--- config.mk ---
export PLATFORM = ihp-sg13g2
export DESIGN_NAME = sta_lta_detector
export DESIGN_NICKNAME = d
export VERILOG_FILES = /design/src/rtl/sta_lta_detector.sv
export SDC_FILE = /design/constraint.sdc
export NUM_CORES = 1
export LEC_CHECK = 0
export BUFFER_PORTS_ARGS = -buffer_cell sg13g2_buf_2
export CORE_MARGIN = 25
export CORE_UTILIZATION = 55
export DETAILED_ROUTE_END_ITERATION = 7
export HOLD_SLACK_MARGIN = 0.08
export PLACE_DENSITY = 0.85
export SYNTH_ARGS = -nofsm -noshare
export SYNTH_HDL_FRONTEND = slang
export SYNTH_SLANG_ARGS = --single-unit
--- constraint.sdc ---
create_clock -name clock -period 2.55 [get_ports clock]
set_clock_uncertainty 0.05 [all_clocks]
set_input_delay 0.255 -clock clock [delete_from_list [all_inputs] [get_ports clock]]
set_output_delay 0.255 -clock clock [all_outputs]
set_load 0.03 [all_outputs]
--- src/rtl/sta_lta_detector.sv ---
// STA/LTA event detector.
// Keeps running short- and long-window sums from the delay-buffer taps and compares
// the two averages against on/off ratio thresholds. A trigger FSM with hold-off turns
// threshold crossings into events, and each completed event goes to the logger over a
// valid/ack handshake.
// Pipeline: taps -> sums (1 clk) -> products (2 clk) -> state/triggerPulse (3 clk).
module sta_lta_detector #(
  parameter int          SHORT_N   = 16,
  parameter int          LONG_N    = 32,
  parameter int          SUM_W     = 21,
  parameter logic [7:0]  ON_RATIO  = 8'h30,
  parameter logic [7:0]  OFF_RATIO = 8'h18,
  parameter int          MIN_LEVEL = 256,
  parameter int          HOLDOFF   = 64,
  parameter int          MAX_EVENT = 4096
) (
  input  logic             clock,
  input  logic             reset,
  input  logic [15:0]      firstShort,
  input  logic [15:0]      lastShort,
  input  logic [15:0]      firstLong,
  input  logic [15:0]      lastLong,
  input  logic             initDone,
  output logic             triggerPulse,
  output logic             active,
  output logic             eventValid,
  input  logic             eventAck,
  output logic [31:0]      eventTime,
  output logic [15:0]      eventLength,
  output logic [SUM_W-1:0] eventPeak,
  output logic             overflow
);
  // Product width: all scale factors fit in 16 bits, so no truncation is needed.
  localparam int PW    = SUM_W + 16;
  localparam int STA_K = LONG_N * 16;
  localparam int ON_K  = SHORT_N * int'(ON_RATIO);
  localparam int OFF_K = SHORT_N * int'(OFF_RATIO);

  typedef enum logic [1:0] {IDLE, ARMED, ACTIVE, HOLD} state_t;

  state_t           state;
  logic [SUM_W-1:0] shortSum, longSum, shortSum_d, peak, peakNext;
  logic [31:0]      sampleCount, curTime;
  logic [PW-1:0]    staP, ltaOn, ltaOff;
  logic [15:0]      len, hcnt;
  logic             onCond, offCond;

  // Stage 1: running window sums (mod 2^SUM_W) and free-running sample counter.
  always_ff @(posedge clock or negedge reset) begin
    if (!reset) begin
      shortSum    <= '0;
      longSum     <= '0;
      sampleCount <= '0;
    end else begin
      shortSum    <= shortSum + SUM_W'(firstShort) - SUM_W'(lastShort);
      longSum     <= longSum + SUM_W'(firstLong) - SUM_W'(lastLong);
      sampleCount <= sampleCount + 32'd1;
    end
  end

  // Stage 2: cross-multiplied ratio terms so the compare needs no divider.
  // STA/LTA > R  <=>  shortSum*LONG_N*16 > longSum*SHORT_N*R  (R in Q4.4).
  always_ff @(posedge clock or negedge reset) begin
    if (!reset) begin
      staP       <= '0;
      ltaOn      <= '0;
      ltaOff     <= '0;
      shortSum_d <= '0;
    end else begin
      staP       <= PW'(shortSum) * PW'(STA_K);
      ltaOn      <= PW'(longSum) * PW'(ON_K);
      ltaOff     <= PW'(longSum) * PW'(OFF_K);
      shortSum_d <= shortSum;
    end
  end

  assign onCond   = (staP > ltaOn) && (shortSum_d >= SUM_W'(MIN_LEVEL));
  assign offCond  = staP < ltaOff;
  assign peakNext = (shortSum_d > peak) ? shortSum_d : peak;

  // Stage 3: trigger FSM plus the event record handshake.
  always_ff @(posedge clock or negedge reset) begin
    if (!reset) begin
      state        <= IDLE;
      triggerPulse <= 1'b0;
      active       <= 1'b0;
      eventValid   <= 1'b0;
      eventTime    <= '0;
      eventLength  <= '0;
      eventPeak    <= '0;
      overflow     <= 1'b0;
      curTime      <= '0;
      len          <= '0;
      hcnt         <= '0;
      peak         <= '0;
    end else begin
      triggerPulse <= 1'b0;
      // An ack retires the record; a record issued this same clock overrides below.
      if (eventValid && eventAck) eventValid <= 1'b0;
      if (!initDone) begin
        // Buffer not valid: drop any event in flight without a record.
        state  <= IDLE;
        active <= 1'b0;
      end else begin
        case (state)
          IDLE: state <= ARMED;
          ARMED: if (onCond) begin
            state        <= ACTIVE;
            active       <= 1'b1;
            triggerPulse <= 1'b1;
            curTime      <= sampleCount;
            len          <= '0;
            peak         <= shortSum_d;
          end
          ACTIVE: begin
            len  <= (len == 16'hFFFF) ? len : len + 16'd1;
            peak <= peakNext;
            if (offCond || len == 16'(MAX_EVENT - 1)) begin
              state  <= HOLD;
              active <= 1'b0;
              hcnt   <= '0;
              if (!eventValid || eventAck) begin
                eventValid  <= 1'b1;
                eventTime   <= curTime;
                eventLength <= len;
                eventPeak   <= peakNext;
              end else begin
                // Logger still holds the previous record: keep it, flag the loss.
                overflow <= 1'b1;
              end
            end
          end
          HOLD: begin
            if (hcnt == 16'(HOLDOFF - 1)) state <= ARMED;
            else hcnt <= hcnt + 16'd1;
          end
          default: state <= IDLE;
        endcase
      end
    end
  end
endmodule

--- ihp-sg13g2_excerpts/config.mk ---
# Excerpt of ihp-sg13g2/config.mk
# A value set with ?= is a default, which the design's own settings replace.
export DONT_USE_CELLS += \
sg13g2_lgcp_1 \
sg13g2_sighold \
sg13g2_slgcp_1 \
sg13g2_dfrbp_2
export CORE_MARGIN ?= 17.5
export PLACE_DENSITY ?= 0.65
export MIN_ROUTING_LAYER    ?= Metal2
export MAX_ROUTING_LAYER    ?= Metal5
--- ihp-sg13g2_excerpts/tech.lef ---
# Excerpt of ihp-sg13g2/lef/sg13g2_tech.lef
LAYER Metal2
  TYPE ROUTING ;
  DIRECTION VERTICAL ;
  PITCH 0.48 ;
  WIDTH 0.20 ;
END Metal2
LAYER Metal3
  TYPE ROUTING ;
  DIRECTION HORIZONTAL ;
  PITCH 0.42 ;
  WIDTH 0.20 ;
END Metal3
LAYER Metal4
  TYPE ROUTING ;
  DIRECTION VERTICAL ;
  PITCH 0.48 ;
  WIDTH 0.20 ;
END Metal4
LAYER Metal5
  TYPE ROUTING ;
  DIRECTION HORIZONTAL ;
  PITCH 0.42 ;
  WIDTH 0.20 ;
END Metal5
# Excerpt of ihp-sg13g2/lef/sg13g2_stdcell.lef
SITE CoreSite
  CLASS CORE ;
  SIZE 0.48 BY 3.78 ;
END CoreSite
--- ihp-sg13g2_excerpts/setRC.tcl ---
# Excerpt of ihp-sg13g2/setRC.tcl
# kohm/um and pF/um, for estimates until the routed wires are extracted.
set_layer_rc -layer Metal2 -resistance 2.53519E-03 -capacitance 1.69121E-04
set_layer_rc -layer Metal3 -resistance 1.54329E-03 -capacitance 1.82832E-04
set_layer_rc -layer Metal4 -resistance 6.31424E-04 -capacitance 1.66454E-04
set_layer_rc -layer Metal5 -resistance 6.84051E-04 -capacitance 8.57431E-05
set_wire_rc -signal -resistance 2.07259E-03 -capacitance 1.73072E-04
set_wire_rc -clock -resistance 2.48603E-03 -capacitance 1.44812E-04
--- ihp-sg13g2_excerpts/cells.lib ---
/* An excerpt, not the whole library; the values are those that the flow read. Cells: for some kinds
   of gate, the type with the most total area after synthesis (run 1). It also covers part of the
   worst setup path after synthesis (run 1). Some of that path's arcs have their delay table, with
   only the index points near the path's slews and loads. Where several tables fit an arc's edges,
   the slowest sets its delay; tables that set no delay on this path are left out. Further tables
   are examples, with their first few index points only. Other cells, attributes and tables are
   omitted. */
/* ihp-sg13g2/lib/sg13g2_stdcell_typ_1p20V_25C.lib */
library (sg13g2_stdcell_typ_1p20V_25C) {
  delay_model : table_lookup;
  capacitive_load_unit (1,pf);
  leakage_power_unit : "1pW";
  time_unit : "1ns";
  voltage_unit : "1V";
  nom_temperature : 25;
  nom_voltage : 1.2;
  operating_conditions (sg13g2_stdcell_typ_1p20V_25C) {
    process : 1;
    temperature : 25;
    voltage : 1.2;
  }
  lu_table_template (TIMING_DELAY_7x7ds1) {
    variable_1 : input_net_transition;
    variable_2 : total_output_net_capacitance;
  }
  power_lut_template (passive_POWER_7x1ds1) {
    variable_1 : input_transition_time;
  }
  cell (sg13g2_and2_2) {
    area : 10.8864;
    pin (X) {
      direction : "output";
      function : "(A*B)";
      timing () {
        related_pin : "B";
        timing_sense : positive_unate;
        timing_type : combinational;
        cell_rise (TIMING_DELAY_7x7ds1) {
          index_1 ("0.0186, 0.0966, 0.174");
          index_2 ("0.001, 0.0468");
          values ( \
            "0.0863817, 0.164218", \
            "0.119986, 0.198528", \
            "0.144608, 0.224905" \
          );
        }
      }
    }
    pin (A) {
      direction : "input";
      capacitance : 0.00253864;
    }
    pin (B) {
      direction : "input";
      capacitance : 0.00255322;
    }
  }
  cell (sg13g2_buf_8) {
    area : 23.5872;
    pin (X) {
      direction : "output";
      function : "A";
      timing () {
        related_pin : "A";
        timing_sense : positive_unate;
        timing_type : combinational;
        cell_rise (TIMING_DELAY_7x7ds1) {
          index_1 ("0.0186, 0.0966");
          index_2 ("0.001, 0.1872");
          values ( \
            "0.0558704, 0.128711", \
            "0.0936785, 0.167695" \
          );
        }
      }
    }
    pin (A) {
      direction : "input";
      capacitance : 0.00856578;
    }
  }
  cell (sg13g2_dfrbpq_1) {
    area : 48.9888;
    cell_leakage_power : 510.516;
    pin (Q) {
      direction : "output";
      function : "IQ";
      timing () {
        related_pin : "CLK";
        timing_sense : non_unate;
        timing_type : rising_edge;
        cell_rise (TIMING_DELAY_7x7ds1) {
          index_1 ("0.0186, 0.0966");
          index_2 ("0.001, 0.0234");
          values ( \
            "0.156312, 0.221556", \
            "0.193883, 0.259702" \
          );
        }
      }
    }
    pin (CLK) {
      direction : "input";
      capacitance : 0.00276968;
      internal_power () {
        rise_power (passive_POWER_7x1ds1) {
          index_1 ("0.0186, 0.0966, 0.174");
          values ( \
            "0.0110468, 0.0106605, 0.0106869" \
          );
        }
      }
    }
    pin (D) {
      direction : "input";
      capacitance : 0.00141962;
    }
    pin (RESET_B) {
      direction : "input";
      capacitance : 0.00508666;
    }
    ff (IQ,IQN) {
      clear : "RESET_B'";
      clocked_on : "CLK";
      next_state : "D";
    }
  }
  cell (sg13g2_mux2_1) {
    area : 18.144;
    cell_leakage_power : 246.339;
    pin (X) {
      direction : "output";
      function : "(!S*A0)+(S*A1)";
    }
    pin (A0) {
      direction : "input";
      capacitance : 0.00278055;
    }
    pin (A1) {
      direction : "input";
      capacitance : 0.00288461;
    }
    pin (S) {
      direction : "input";
      capacitance : 0.00505031;
    }
  }
  cell (sg13g2_nand4_1) {
    area : 10.8864;
    pin (Y) {
      direction : "output";
      function : "!(A*B*C*D)";
      timing () {
        related_pin : "D";
        timing_sense : negative_unate;
        timing_type : combinational;
        cell_fall (TIMING_DELAY_7x7ds1) {
          index_1 ("0.0186, 0.0966, 0.174");
          index_2 ("0.001, 0.0234");
          values ( \
            "0.0829563, 0.26089", \
            "0.108794, 0.289985", \
            "0.1265, 0.313436" \
          );
        }
      }
    }
    pin (A) {
      direction : "input";
      capacitance : 0.00287103;
    }
    pin (B) {
      direction : "input";
      capacitance : 0.00301034;
    }
    pin (C) {
      direction : "input";
      capacitance : 0.00302907;
    }
    pin (D) {
      direction : "input";
      capacitance : 0.00299934;
    }
  }
  cell (sg13g2_nor2_2) {
    area : 10.8864;
    pin (Y) {
      direction : "output";
      function : "!(A+B)";
      timing () {
        related_pin : "B";
        timing_sense : negative_unate;
        timing_type : combinational;
        cell_rise (TIMING_DELAY_7x7ds1) {
          index_1 ("0.0966, 0.174, 0.3294");
          index_2 ("0.001, 0.0234");
          values ( \
            "0.0515849, 0.133242", \
            "0.062146, 0.161613", \
            "0.0767924, 0.204997" \
          );
        }
      }
    }
    pin (A) {
      direction : "input";
      capacitance : 0.00580332;
    }
    pin (B) {
      direction : "input";
      capacitance : 0.00560432;
    }
  }
  cell (sg13g2_o21ai_1) {
    area : 9.072;
    cell_leakage_power : 126.64;
    pin (Y) {
      direction : "output";
      function : "!((A1+A2)*B1)";
    }
    pin (A1) {
      direction : "input";
      capacitance : 0.00337155;
    }
    pin (A2) {
      direction : "input";
      capacitance : 0.0033406;
    }
    pin (B1) {
      direction : "input";
      capacitance : 0.00320963;
    }
  }
  cell (sg13g2_xnor2_1) {
    area : 14.5152;
    cell_leakage_power : 194.767;
    pin (Y) {
      direction : "output";
      function : "!(A^B)";
      timing () {
        related_pin : "B";
        timing_sense : positive_unate;
        timing_type : combinational;
        when : "A";
        cell_fall (TIMING_DELAY_7x7ds1) {
          index_1 ("0.0966, 0.174, 0.3294");
          index_2 ("0.001, 0.0234");
          values ( \
            "0.103958, 0.197621", \
            "0.124748, 0.219568", \
            "0.154555, 0.252014" \
          );
        }
      }
    }
    pin (A) {
      direction : "input";
      capacitance : 0.00562179;
    }
    pin (B) {
      direction : "input";
      capacitance : 0.00508831;
    }
  }
}
After elaboration in Yosys (flattened, before gate mapping)
Index checks and enable logic that the tools add are counted.
{ "classes": {"addsub": 7, "n_mul": 2, "div": 0, "order_cmp": 4, "eq_ne": 14, "shifts": 0, "muxes": 26, "bitwise": 1, "n_reduce_logical": 16} }
{ "op_table": {"columns": ["op", "count"], "rows": [
  ["$mux 16", 4],
  ["$pmux 16 s2", 2],
  ["$mul 21x2->23 const B", 2],
  ["$add 21x16->21", 2],
  ["$mux 21", 2],
  ["$pmux 21 s2", 1],
  ["$sub 21x16->21", 2],
  ["$add 16x1->16 const B", 2],
  ["$add 32x1->32 const B", 1],
  ["$gt 30x31->1", 1],
  ["$lt 30x30->1", 1],
  ["$ge 21x9->1 const B", 1],
  ["$gt 21x21->1", 1],
  ["$eq 16x12->1 const B", 1],
  ["$eq 16x16->1 const B", 1],
  ["$eq 16x6->1 const B", 1],
  ["$reduce_and 4->1", 4],
  ["$reduce_and 3->1", 4],
  ["$mux 1", 11],
  ["$ne 3x3->1 const B", 3],
  ["$mux 2", 4],
  ["$ne 2x2->1 const B", 4],
  ["$pmux 2 s4", 1],
  ["$eq 2x2->1 const B", 2],
  ["9 further kinds", 12]
]} }
{ "totals": {"register_bits": 301, "latchBits": 0, "ram_bits": 0, "romBits": 0, "in_bits": 68, "output_inout_bits": 73, "mem_count": 0} }

Depth between registers and ports, before layout
Gate-level depths: netlist (run 1).
{ "logic_depth": {"depth_word": 6, "mapped_depth": 21, "depth_no_buf": 12} }

Least setup slack after synthesis (run 1)
Ideal clock, no wire load.
{ "synth_timing": {"path_kind": "flip-flop to flip-flop", "startpoint": "register sampleCount[0]", "endpoint": "register sampleCount[31]", "setup_time_ns": 0.122, "arrival_ns": 2.200, "setup_slack_ns": 0.178, "stages_incl_launch_ff": 18, "period_less_slack_ns": 2.372, "cell_sequence": "dfrbpq_1 buf_8 and4_1 buf_8 nand4_1 nor4_2 nand4_1 nor2_2 nand3_1 nor2_2 and2_2 buf_8 and3_2 buf_8 and3_2 buf_8 nand4_1 xnor2_1"} }
{ "synth_via": {"elab_chain_len": 1} }
{ "synth_rtl": {"columns": ["item", "line_no", "rtl"], "rows": [
  ["from (decl)", "43", "logic [31:0] sampleCount, curTime;"],
  ["from (signal assigned)", "57", "sampleCount <= sampleCount + 32'd1;"],
  ["$add 32x1->32", "57", null]
]} }
Every way passes these cells.
A chain may end at the register's enable or synchronous reset.

Worst setup path after layout (run 1)
{ "layout_timing": {"startpoint": "input port lastLong[0]", "endpoint": "register longSum[19]"} }
{ "layout_via": {"elab_chain_len": 1} }
{ "layout_rtl": {"columns": ["item", "line_no", "rtl"], "rows": [
  ["from (decl)", "22", "input logic [15:0] lastLong,"],
  ["$sub 21x16->21", "56", "longSum <= longSum + SUM_W'(firstLong) - SUM_W'(lastLong);"],
  ["to (signal assigned)", "56", null],
  ["to (decl)", "42", "logic [SUM_W-1:0] shortSum, longSum, shortSum_d, peak, peakNext;"]
]} }
Every way passes these cells.

Cells and area after synthesis (run 1), for the excerpt's cell types
{ "synth_cells_by_type": {"columns": ["cell", "count", "total_area_um2"], "rows": [
  ["dfrbpq_1", 278, 13618.9],
  ["mux2_1", 135, 2449.4],
  ["xnor2_1", 164, 2380.5],
  ["o21ai_1", 168, 1524.1],
  ["nand4_1", 25, 272.2],
  ["buf_8", 10, 235.9],
  ["nor2_2", 2, 21.8],
  ["and2_2", 1, 10.9],
  ["types not in the excerpt (30)", 1170, 10406.2],
  ["total", 1953, 30919.8]
]} }

Worst setup path after synthesis (run 1), arc by arc
Ideal clock, no wire load.
{ "synth_launch": {"path_kind": "flip-flop to flip-flop", "launch_clock_arrival_ns": 0.0000} }
{ "synth_arcs": {"columns": ["cell", "pins", "edges", "in_slew_ns", "load_cap_pF", "cell_delay_ns"], "rows": [
  ["dfrbpq_1", "CLK->Q", "rise->rise", 0.0000, 0.0087, 0.1698],
  ["buf_8", "A->X", "rise->rise", 0.0467, 0.0169, 0.0758],
  ["and4_1", "B->X", "rise->rise", 0.0233, 0.0087, 0.1580],
  ["buf_8", "A->X", "rise->rise", 0.0607, 0.0145, 0.0816],
  ["nand4_1", "D->Y", "rise->fall", 0.0229, 0.0133, 0.1819],
  ["nor4_2", "D->Y", "fall->rise", 0.1810, 0.0108, 0.1677],
  ["nand4_1", "D->Y", "rise->fall", 0.1687, 0.0105, 0.2046],
  ["nor2_2", "B->Y", "fall->rise", 0.1561, 0.0114, 0.1040],
  ["nand3_1", "C->Y", "rise->fall", 0.0870, 0.0105, 0.1393],
  ["nor2_2", "B->Y", "fall->rise", 0.1123, 0.0078, 0.0797],
  ["and2_2", "B->X", "rise->rise", 0.0660, 0.0087, 0.1200],
  ["buf_8", "A->X", "rise->rise", 0.0378, 0.0135, 0.0701],
  ["and3_2", "B->X", "rise->rise", 0.0213, 0.0087, 0.1372],
  ["buf_8", "A->X", "rise->rise", 0.0452, 0.0171, 0.0751],
  ["and3_2", "B->X", "rise->rise", 0.0234, 0.0087, 0.1380],
  ["buf_8", "A->X", "rise->rise", 0.0452, 0.0145, 0.0741],
  ["nand4_1", "D->Y", "rise->fall", 0.0221, 0.0051, 0.1165],
  ["xnor2_1", "B->Y", "fall->fall", 0.0994, 0.0014, 0.1065]
]} }
{ "synth_path_end": {"arrival_ns": 2.1998, "t_required_ns": 2.3778, "setup_slack_ns": 0.1780} }

==> out/results.ini, run 1 <==
[placed_design]
place_congestion=0.5142
post-place-cells=1980
hpwl_um=42860
port_buffers=140

[timing]
hold_violations=0
clock.fmax_mhz=408.7
hold_ws_ps=123.1
drv_fanout=0
maxSlewViolCount=0
min_period_over_period=0.9595
relSlewSlack=0.8561
fin_crit_ps=2447
final-setup-viol-count=0
worst_slew_pin_slew_ps=360.9

[routing]
antenna_left=0
routed_wirelength_um=55820
route.vias.total=13670
avgViaCountPerCell=6.660
drt-initial-drc-count=1033
firstDrtPassIters=5
drc=0
wl_per_cell_um=27.20

[floorplan]
die_h_um=287.1
initial_core_util=0.5575
die_w_um=287.1
rows=62
n_tap_cell=0
core_mm2=0.05546
ios=141
die_area_mm2=0.08243

[critical_path]
ff2ff_path_depth=13
worstPathArrival_ps=2570
startpoint_type=input port
cp.required_ps=2670
critPathMaxFanout=7
critPathKind=in2reg
setup.worst_path.end_class=register

[synth]
syn_inst=1953
mappedNetlistNets=2021
yosysSeqAreaShare=0.4405
synth_cell_type_count=38
ys_top_cells_by_area=dfrbpq_1 (44%), mux2_1 (7.9%), xnor2_1 (7.7%)
ys_ff_latch=278
syn_area_per_cell_um2=15.83
synth_top_area_cell=dfrbpq_1
yosys_warnings=1
syn_area_mm2=0.03092
yosysTopAreaCellShare=0.4405

[layout]
drive_gt1_frac=0.1126
nets=2115
instances_no_fill=2052
syn2layout_area_growth_pct=7.945
fin_util=0.6018
layout_commonest_cell=dfrbpq_1
diodes=0
final_cell_mix=dfrbpq_1 (278), o21ai_1 (168), xnor2_1 (164), buf_2 (153), nand2_1 (146)

[global_routing]
grt_util_all_layers=0.08590
grt_overflow=0
grt_pass1_wl_um=87010
grt_max_degree=9
grt_pass1_vias=13220
antenna_found_initial=0

[power_and_ir_drop]
leakagePower_uw=1.624
p_per_area_mw_per_mm2=581.1
power_uw=19400
ir_worst_vdd_mv=32.47

[min_path]
hold_class=in2reg
holdPathStages=3

[cts]
h-tree-depth=3
clock_latency_ps=300
clk_pin_slew_worst_paths_ps=20
clock-sinks=278
cts_root_buf=buf_8
max-clock-path-buffers=3
cts_tree=done
numCtsBuffers=44

[outcome]
outcome=completed

[job]
drv_cap=0

==> flip-flops by register name (all words and copies together), names as in the netlist, 16 cells and up <==
name and cells:
peak 21, eventTime 32, curTime 32, longSum 21, ltaOn 23, hcnt 16
staP 21, len 16, eventPeak 21, eventLength 16, shortSum 21, sampleCount 32
==> per-stage QoR <==
step | area [um2] | setup WS (ps) | setup TNS [ps]
floorplan | 30920 | 178.0 | 0
global placement | 31070 | 100.4 | 0
detailed placement | 31070 | -6.257 | -6.257
CTS | 33150 | 20.75 | 0
global route | 33380 | -42.59 | -307.6
finish | 33380 | 103.4 | 0
==> layer usage <==
metal,vias up,wire [um],track usage
Metal4,7,2357,0.003864
Metal1,6905,-,-
Metal3,444,23800,0.1313
Metal5,-,72,0
Metal2,6310,29590,0.2177
==> power by group <==
group / switching (uW) / internal, uW
sequential: 901 / 7670
combinational: 3850 / 3170
clock: 1270 / 2530
total: 6020 / 13400
==> cell families after synthesis <==
logic type,synth area share
xor gates and xnor gates,0.1009
AOI/OAI and AO/OA,0.1174
muxes,0.07922
buffers and inverters,0.08215
and+or+nand+nor,0.1799
DFF,0.4405
==> critical path: stages <==
cell	delay, ps
dlygate4sd3_1	360
buf_2	110
nand2b_1	90
and3_1	90
nor3_1	220
nor3_1	120
o21ai_1	140
nand3b_1	110
buf_4	110
nand4_1	110
nand3_1	100
buf_1	120
a21oi_1	70
nor4_2	150
buf_2	140
mux2_1	180
xnor2_1	90
==> repair_timing <==
item	CTS	global route
hold buffers	2	0
resized for setup	3	14
setup buffers	1	18
endpoints found under the hold margin	2	0
pin swaps	1	10
setup endpoints to repair	25	81
==> final timing paths <==
kind,slack [ps],startpoint,end
min reg2reg,170,shortSum[20],staP[29]
max reg2reg,120,len[0],eventLength[5]
min,120,initDone,active
max in group asynchronous,1480,reset,curTime[28]
min in group asynchronous,370,reset,peak[17]
max,100,lastLong[0],longSum[19]
==> layout make-up <==
type / count / area (um2)
fill: 2696 / 22080
multi-input combinational: 1347 / 14790
inverter: 90 / 489.9
clock buffer: 49 / 2027
timing repair buffer: 286 / 2439
clock inverter: 2 / 10.89
sequential: 278 / 13620
==> Yosys cell counts (all sizes together) <==
cell,number
a21o,30
a21oi,113
a221oi,23
a22oi,33
and2,43
and3,14
and4,13
buf,238
dfrbpq,278
inv,90
mux2,135
nand2,148
nand2b,62
nand3,49
nand3b,9
nand4,25
nor2,126
nor2b,44
nor3,44
nor4,22
o21ai,168
or2,23
or3,4
or4,4
xnor2,164
xor2,51
Power figures use the tool's default switching activity.
==> run 2: changes to the inputs <==
--- a/config.mk
+++ b/config.mk
@@ -5,12 +5,12 @@
 export SDC_FILE = /design/constraint.sdc
 export NUM_CORES = 1
 export LEC_CHECK = 0
+export ABC_AREA = 1
 export BUFFER_PORTS_ARGS = -buffer_cell sg13g2_buf_2
-export CORE_MARGIN = 25
-export CORE_UTILIZATION = 55
+export CORE_UTILIZATION = 54
 export DETAILED_ROUTE_END_ITERATION = 7
 export HOLD_SLACK_MARGIN = 0.08
-export PLACE_DENSITY = 0.85
+export PLACE_DENSITY = 0.84
 export SYNTH_ARGS = -nofsm -noshare
 export SYNTH_HDL_FRONTEND = slang
 export SYNTH_SLANG_ARGS = --single-unit
==> constraint.sdc (replaced) <==
create_clock -name clock -period 2.55 [get_ports clock]
set_clock_uncertainty 0.05 [all_clocks]
set_input_delay 0.255 -clock clock [delete_from_list [all_inputs] [get_ports clock]]
set_output_delay 0.255 -clock clock [all_outputs]
set_load 0.05 [all_outputs]
==> run 2 against run 1 <==
The run now ends with setup timing unresolved. Largest cell class is now flip-flops and latches. Fmax is 10% lower. Clock power hardly changed. Final area is 5.4% lower. Wire length is 12% lower.
==> out/results.ini, run 2 <==
[placed_design]
placed_cell_area_mm2=0.02885  ; -7.1%
place_congestion=0.5122  ; -0.39%
hpwl_um=35570  ; -17%
pre_cts_ws_ps=-104.9  ; -98.62 ps
port_buffers=140  ; unchanged

[floorplan]
ios=141  ; unchanged
die_h_um=261.2  ; -9.0%
initial_core_util=0.5493  ; -0.008215
die_w_um=261.2  ; -9.0%
die_area_mm2=0.06824  ; -17%
n_tap_cell=0  ; unchanged
core_mm2=0.05031  ; -9.3%
rows=59  ; -4.8%

[layout]
syn2layout_area_growth_pct=14.21
seq_area_mm2=0.01363  ; about the same
layout_commonest_cell=nand2_1
reg_top3=curTime x32, eventTime x32, sampleCount x32
multi_input_area_mm2=0.01209  ; -18%
nets=2084  ; -1.5%
diodes=0  ; unchanged
drive_gt1_frac=0.1480  ; +0.03545
stdcell_area_mm2=0.03157  ; -5.4%
n_fill_cell=2361  ; -12%
final_cell_mix=nand2_1 (293), dfrbpq_1 (274), inv_1 (162), o21ai_1 (158), buf_2 (158)

[timing]
maxSlewViolCount=0  ; unchanged
worst_slew_pin_slew_ps=292.4  ; -68.42 ps
worst_slack_ps=-179.2  ; -282.6 ps
final-setup-viol-count=7  ; +7
fin_crit_ps=2729  ; +282.6 ps
drv_fanout=0  ; unchanged
relSlewSlack=0.8834  ; +0.02729
hold_violations=0  ; unchanged
rsz0062_at_grt=yes
min_period_over_period=1.070  ; +0.1108
clock.fmax_mhz=366.4  ; -10%

[cts]
cts_root_buf=buf_8
h-tree-depth=3  ; unchanged
numCtsBuffers=44  ; unchanged
cts_tree=done
clock_latency_ps=310  ; about the same
clock-sinks=278  ; unchanged
clk_pin_slew_worst_paths_ps=30  ; about the same
max-clock-path-buffers=3  ; unchanged

[routing]
routed_wirelength_um=49220  ; -12%
antenna_left=0  ; unchanged
wl_per_cell_um=24.36  ; -10%
drt-initial-drc-count=775  ; -25%
firstDrtPassIters=6  ; +1
route.vias.total=12350  ; -9.7%
drc=0  ; unchanged
avgViaCountPerCell=6.111  ; -8.2%

[global_routing]
busiest_layer=Metal2
grt_pass1_wl_um=75880  ; -13%
grt_overflow=0  ; unchanged
grt_max_degree=9  ; unchanged
use_metal3=0.1344  ; +0.003059
use_metal2=0.2374  ; +0.01974
grt_util_all_layers=0.09148  ; +0.005581
grt_util_metal4=0.005496  ; +0.001631
antenna_found_initial=0  ; unchanged
grt_pass1_vias=11830  ; -11%

[critical_path]
cp.required_ps=2680  ; about the same
critPathMaxFanout=4  ; -3
crit_path_frequent_cell=buf_1
critPathTopFamily=buffers and inverters
crit_buf_inv=28  ; +23
critical-path-max-stage-delay_ps=200  ; -160 ps
critPathKind=reg2reg
ff2ff_path_depth=34  ; +21
cp.depth=34  ; +17
startpoint_type=register
worstPathArrival_ps=2860  ; +290 ps
reg2reg_setup_slack_ps=-180  ; -300 ps
cp_slowest_cell=dfrbpq_2
setup.worst_path.end_class=register

[outcome]
violations=setup timing
outcome=finished with violations

[synth]
synth.most_common_cell=nand2_1
ys_ff_latch=278  ; unchanged
synth_cell_type_count=36  ; -5.3%
synthFlopType=dfrbpq_1
yosysSeqAreaShare=0.4928  ; +0.05231
syn_inst=1755  ; -10%
mappedNetlistNets=1823  ; -9.8%
synth_common_cells=nand2_1 (298), dfrbpq_1 (278), inv_1 (174)
yosys_warnings=1  ; unchanged
ys_top_cells_by_area=dfrbpq_1 (49%), nand2_1 (7.8%), xnor2_1 (6.5%)
syn_area_per_cell_um2=15.75  ; -0.53%
synth_top_area_cell=dfrbpq_1
yosysTopAreaCellShare=0.4928  ; +0.05231
syn_area_mm2=0.02764  ; -11%

[power_and_ir_drop]
ir_worst_vdd_mv=22.55  ; -31%
leakagePower_uw=1.413  ; -13%
p_per_area_mw_per_mm2=587.6  ; +1.1%

[job]
drv_cap=0  ; unchanged

[min_path]
holdPathStages=3  ; unchanged
hold_class=in2reg

run 2: worst paths after layout:
path,startpoint,end
max,sampleCount[1],sampleCount[7]
min,initDone,state[1]
max reg2reg,sampleCount[1],sampleCount[7]
min reg2reg,shortSum[20],staP[29]
max in group asynchronous,reset,curTime[8]
min in group asynchronous,reset,curTime[21]
run 2: cell families (layout without fill, tap and decap cells):
family / Yosys count / after routing / share of synthesized area
multiplexers: 87 / 87 / 0.05725
XOR/XNOR: 164 / 164 / 0.08613
AND/OR/NAND/NOR: 666 / 666 / 0.1941
flip-flops: 278 / 278 / 0.4928
buffers and inverters: 274 / 539 / 0.07327
AO/OA/AOI/OAI: 286 / 286 / 0.09646
run 2: tightest hold or removal path: stages:
cell	delay, ps
buf_2	80
nand2_1	70
o21ai_1	50
run 2: what timing repair did:
| action | in CTS | in global routing |
|---|---|---|
| endpoints found under the setup margin | 6 | 152 |
| hold buffers | 2 | 0 |
| resized for setup | 3 | 54 |
| setup buffers | 39 | 21 |
| pin swaps | 8 | 12 |
| hold endpoints to repair | 2 | 0 |
run 2: area by class of cell:
class / count / area share
repair buffers: 307 / 0.08794
clock buffers: 49 / 0.06420
multi-input cells: 1203 / 0.3831
clock inverters: 1 / 0.0002299
flip-flops and latches: 278 / 0.4317
inverters: 182 / 0.03288
run 2: where the power goes:
part	switching [uW]	total, uW	internal (uW)
combinational	3670	6190	2520
clock	1270	3800	2530
sequential	781	8550	7770
total	5720	18500	12800
run 2: through the flow:
stage               std cells  setup TNS, ps  hold slack (ps)    util  power, uW
CTS                      1999         -8.874            111.7  0.6205      18430
global route             2020          -2295            126.8  0.6274      19560
finish                   2020         -626.7            141.1  0.6274      18550
floorplan                1755              0            141.1       -      13270
detailed placement       1908         -272.9            168.2  0.5734      14630
global placement         1908              0            165.3  0.5734      14330
run 2: routing by layer:
layer   vias to the layer above  routed length (um)
Metal1                     6384                   -
Metal2                     5469               26370
Metal4                        3                2992
Metal3                      489               19840
Metal5                        -                  15
==> run 3: changes to the inputs <==
--- a/config.mk
+++ b/config.mk
@@ -7,6 +7,7 @@
 export LEC_CHECK = 0
 export ABC_AREA = 1
 export BUFFER_PORTS_ARGS = -buffer_cell sg13g2_buf_2
+export CORE_ASPECT_RATIO = 1.1
 export CORE_UTILIZATION = 54
 export DETAILED_ROUTE_END_ITERATION = 7
 export HOLD_SLACK_MARGIN = 0.08
==> run 3 against run 2 <==
The run still ends with setup timing unresolved. Count of clock-buffer cells in the layout is the same. Non-clock buffer count is 25 lower. First-iteration DRC count decreased by 6.8%. Largest power group unchanged. Largest cell class unchanged. Critical endpoint is now sampleCount[29]. Critical path depth shrank 9.
==> out/results.ini, run 3 (synthesis gave the netlist of run 2 again) <==
[outcome]
outcome=finished with violations
violations=setup timing

[layout]
drive_gt1_frac=0.1393  ; -0.008671
fin_util=0.6198  ; -0.007627
reg_top3=curTime x32, eventTime x32, sampleCount x32
nets=2059  ; -1.2%
multi_input_area_mm2=0.01204  ; -0.45%
seq_area_mm2=0.01363  ; unchanged
n_fill_cell=2404  ; +1.8%
layout_commonest_cell=nand2_1
syn2layout_area_growth_pct=13.01
diodes=0  ; unchanged
final_cell_mix=nand2_1 (296), dfrbpq_1 (274), inv_1 (167), o21ai_1 (158), buf_2 (158)

[floorplan]
core_mm2=0.05040  ; +0.17%
ios=141  ; unchanged
n_tap_cell=0  ; unchanged
initial_core_util=0.5484  ; -0.0009097
die_area_mm2=0.06826  ; about the same
rows=62  ; +5.1%
die_h_um=272.3  ; +4.2%
die_w_um=250.7  ; -4.0%

[critical_path]
r2r_start=sampleCount[1]
critPathMaxFanout=4  ; unchanged
worstPathArrival_ps=2740  ; -120 ps
cp.required_ps=2680  ; about the same
startpoint_type=register
setup.worst_path.end_class=register
startpoint=sampleCount[1]
critPathKind=reg2reg

[timing]
fin_crit_ps=2612  ; -117.7 ps
drv_fanout=0  ; unchanged
clock.fmax_mhz=382.9  ; +4.5%
tns_ps=-113.6  ; +513.1 ps
worst_slew_pin_slew_ps=355.6  ; +63.12 ps
min_period_over_period=1.024  ; -0.04614
relSlewSlack=0.8582  ; -0.02517
worst_slack_ps=-61.56  ; +117.7 ps
hold_violations=0  ; unchanged
maxSlewViolCount=0  ; unchanged
rsz0062_at_grt=yes
final-setup-viol-count=3  ; -4

[power_and_ir_drop]
ir_worst_vdd_mv=20.71  ; -8.2%
leakagePower_uw=1.425  ; +0.79%
p_per_area_mw_per_mm2=592.8  ; +0.89%

[cts]
clock_latency_ps=310  ; about the same
clk_pin_slew_worst_paths_ps=30  ; about the same
clock-sinks=278  ; unchanged
cts_root_buf=buf_8
numCtsBuffers=44  ; unchanged
h-tree-depth=3  ; unchanged
max-clock-path-buffers=3  ; unchanged
cts_tree=done

[routing]
metal2_length_um=25870  ; -1.9%
firstDrtPassIters=5  ; -1
route.metal3.wl_um=19020  ; -4.1%
drt-initial-drc-count=722  ; -6.8%
avgViaCountPerCell=6.076  ; -0.58%
antenna_left=0  ; unchanged
routed_wirelength_um=47610  ; -3.3%
top_layer_used=Metal5
wl_metal4_um=2663  ; -11%
wl_per_cell_um=23.87  ; -2.1%
route.vias.total=12120  ; -1.8%
drc=0  ; unchanged

[global_routing]
grt_overflow=0  ; unchanged
grt_max_degree=9  ; unchanged
grt_pass1_vias=11570  ; -2.2%
grt_pass1_wl_um=73730  ; -2.8%
grt_util_all_layers=0.08868  ; -0.002797
antenna_found_initial=0  ; unchanged

[min_path]
hold_class=in2reg
hp-start=initDone

[placed_design]
pre_cts_ws_ps=-82.67  ; +22.21 ps
hpwl_um=35430  ; -0.39%
place_congestion=0.5089  ; -0.64%
port_buffers=140  ; unchanged

[job]
drv_cap=0  ; unchanged

-- run 3: worst max-delay path: stages (launching register included) --
cell	delay, ps
dfrbpq_2	200
nand3_1	120
nor2b_2	80
nand2_2	70
nor2b_2	80
nand2_2	80
nor2_2	110
nand2_2	90
nor2_2	100
nand2_2	70
nor2b_2	70
nand2_2	70
nor2_2	90
nand2_2	80
nor2_2	90
nand2_2	100
nor2b_2	90
nand2_2	70
nor2_2	80
nand2_2	70
nor2b_2	60
nand3b_1	140
nor3_2	170
nand2_2	90
buf_2	90
xnor2_1	100
-- run 3: area by class of cell --
| class | count | share of cell area |
|---|---|---|
| Clock inverter | 1 | 0.0002324 |
| Sequential cell | 278 | 0.4362 |
| Multi-Input combinational cell | 1203 | 0.3854 |
| Inverter | 182 | 0.03282 |
| Timing Repair Buffer | 282 | 0.08040 |
| Clock buffer | 49 | 0.06489 |
-- run 3: where the power goes --
part           internal [uW]  switching, uW
Combinational           2500           3700
Clock                   2530           1260
Sequential              7770            754
-- run 3: per-layer routing --
layer | vias up | GRT usage
Metal1 | 6347 | -
Metal2 | 5333 | 0.2327
Metal3 | 434 | 0.1302
Metal4 | 8 | 0.002030
Metal5 | - | 0
-- run 3: worst paths after layout --
check,end,slack [ps],depth (start not counted)
setup reg to reg,sampleCount[29],-60,25
setup / recovery,sampleCount[29],-60,25
min in group asynchronous,eventLength[15],330,2
hold / removal,state[1],120,3
max in group asynchronous,eventPeak[2],1500,5
hold reg to reg,staP[15],180,0
-- run 3: through the flow --
step	total power [uW]	instances	area, um2	hold slack [ps]
after detailed placement	14580	1905	28690	171.6
final	18520	1995	31230	122.2
after floorplan	13270	1755	27640	141.1
after global placement	14270	1905	28690	164.9
after CTS	18430	1967	30860	101.0
after global routing	19510	1995	31230	116.7
-- run 3: timing repair --
| action | 4_1_cts | 5_1_grt |
|---|---|---|
| hold buffers | 2 | 0 |
| endpoints found under the setup margin | 60 | 141 |
| setup buffers | 10 | 29 |
| gates resized for setup | 8 | 41 |
| pin swaps | 8 | 10 |
| endpoints found under the hold margin | 2 | 0 |
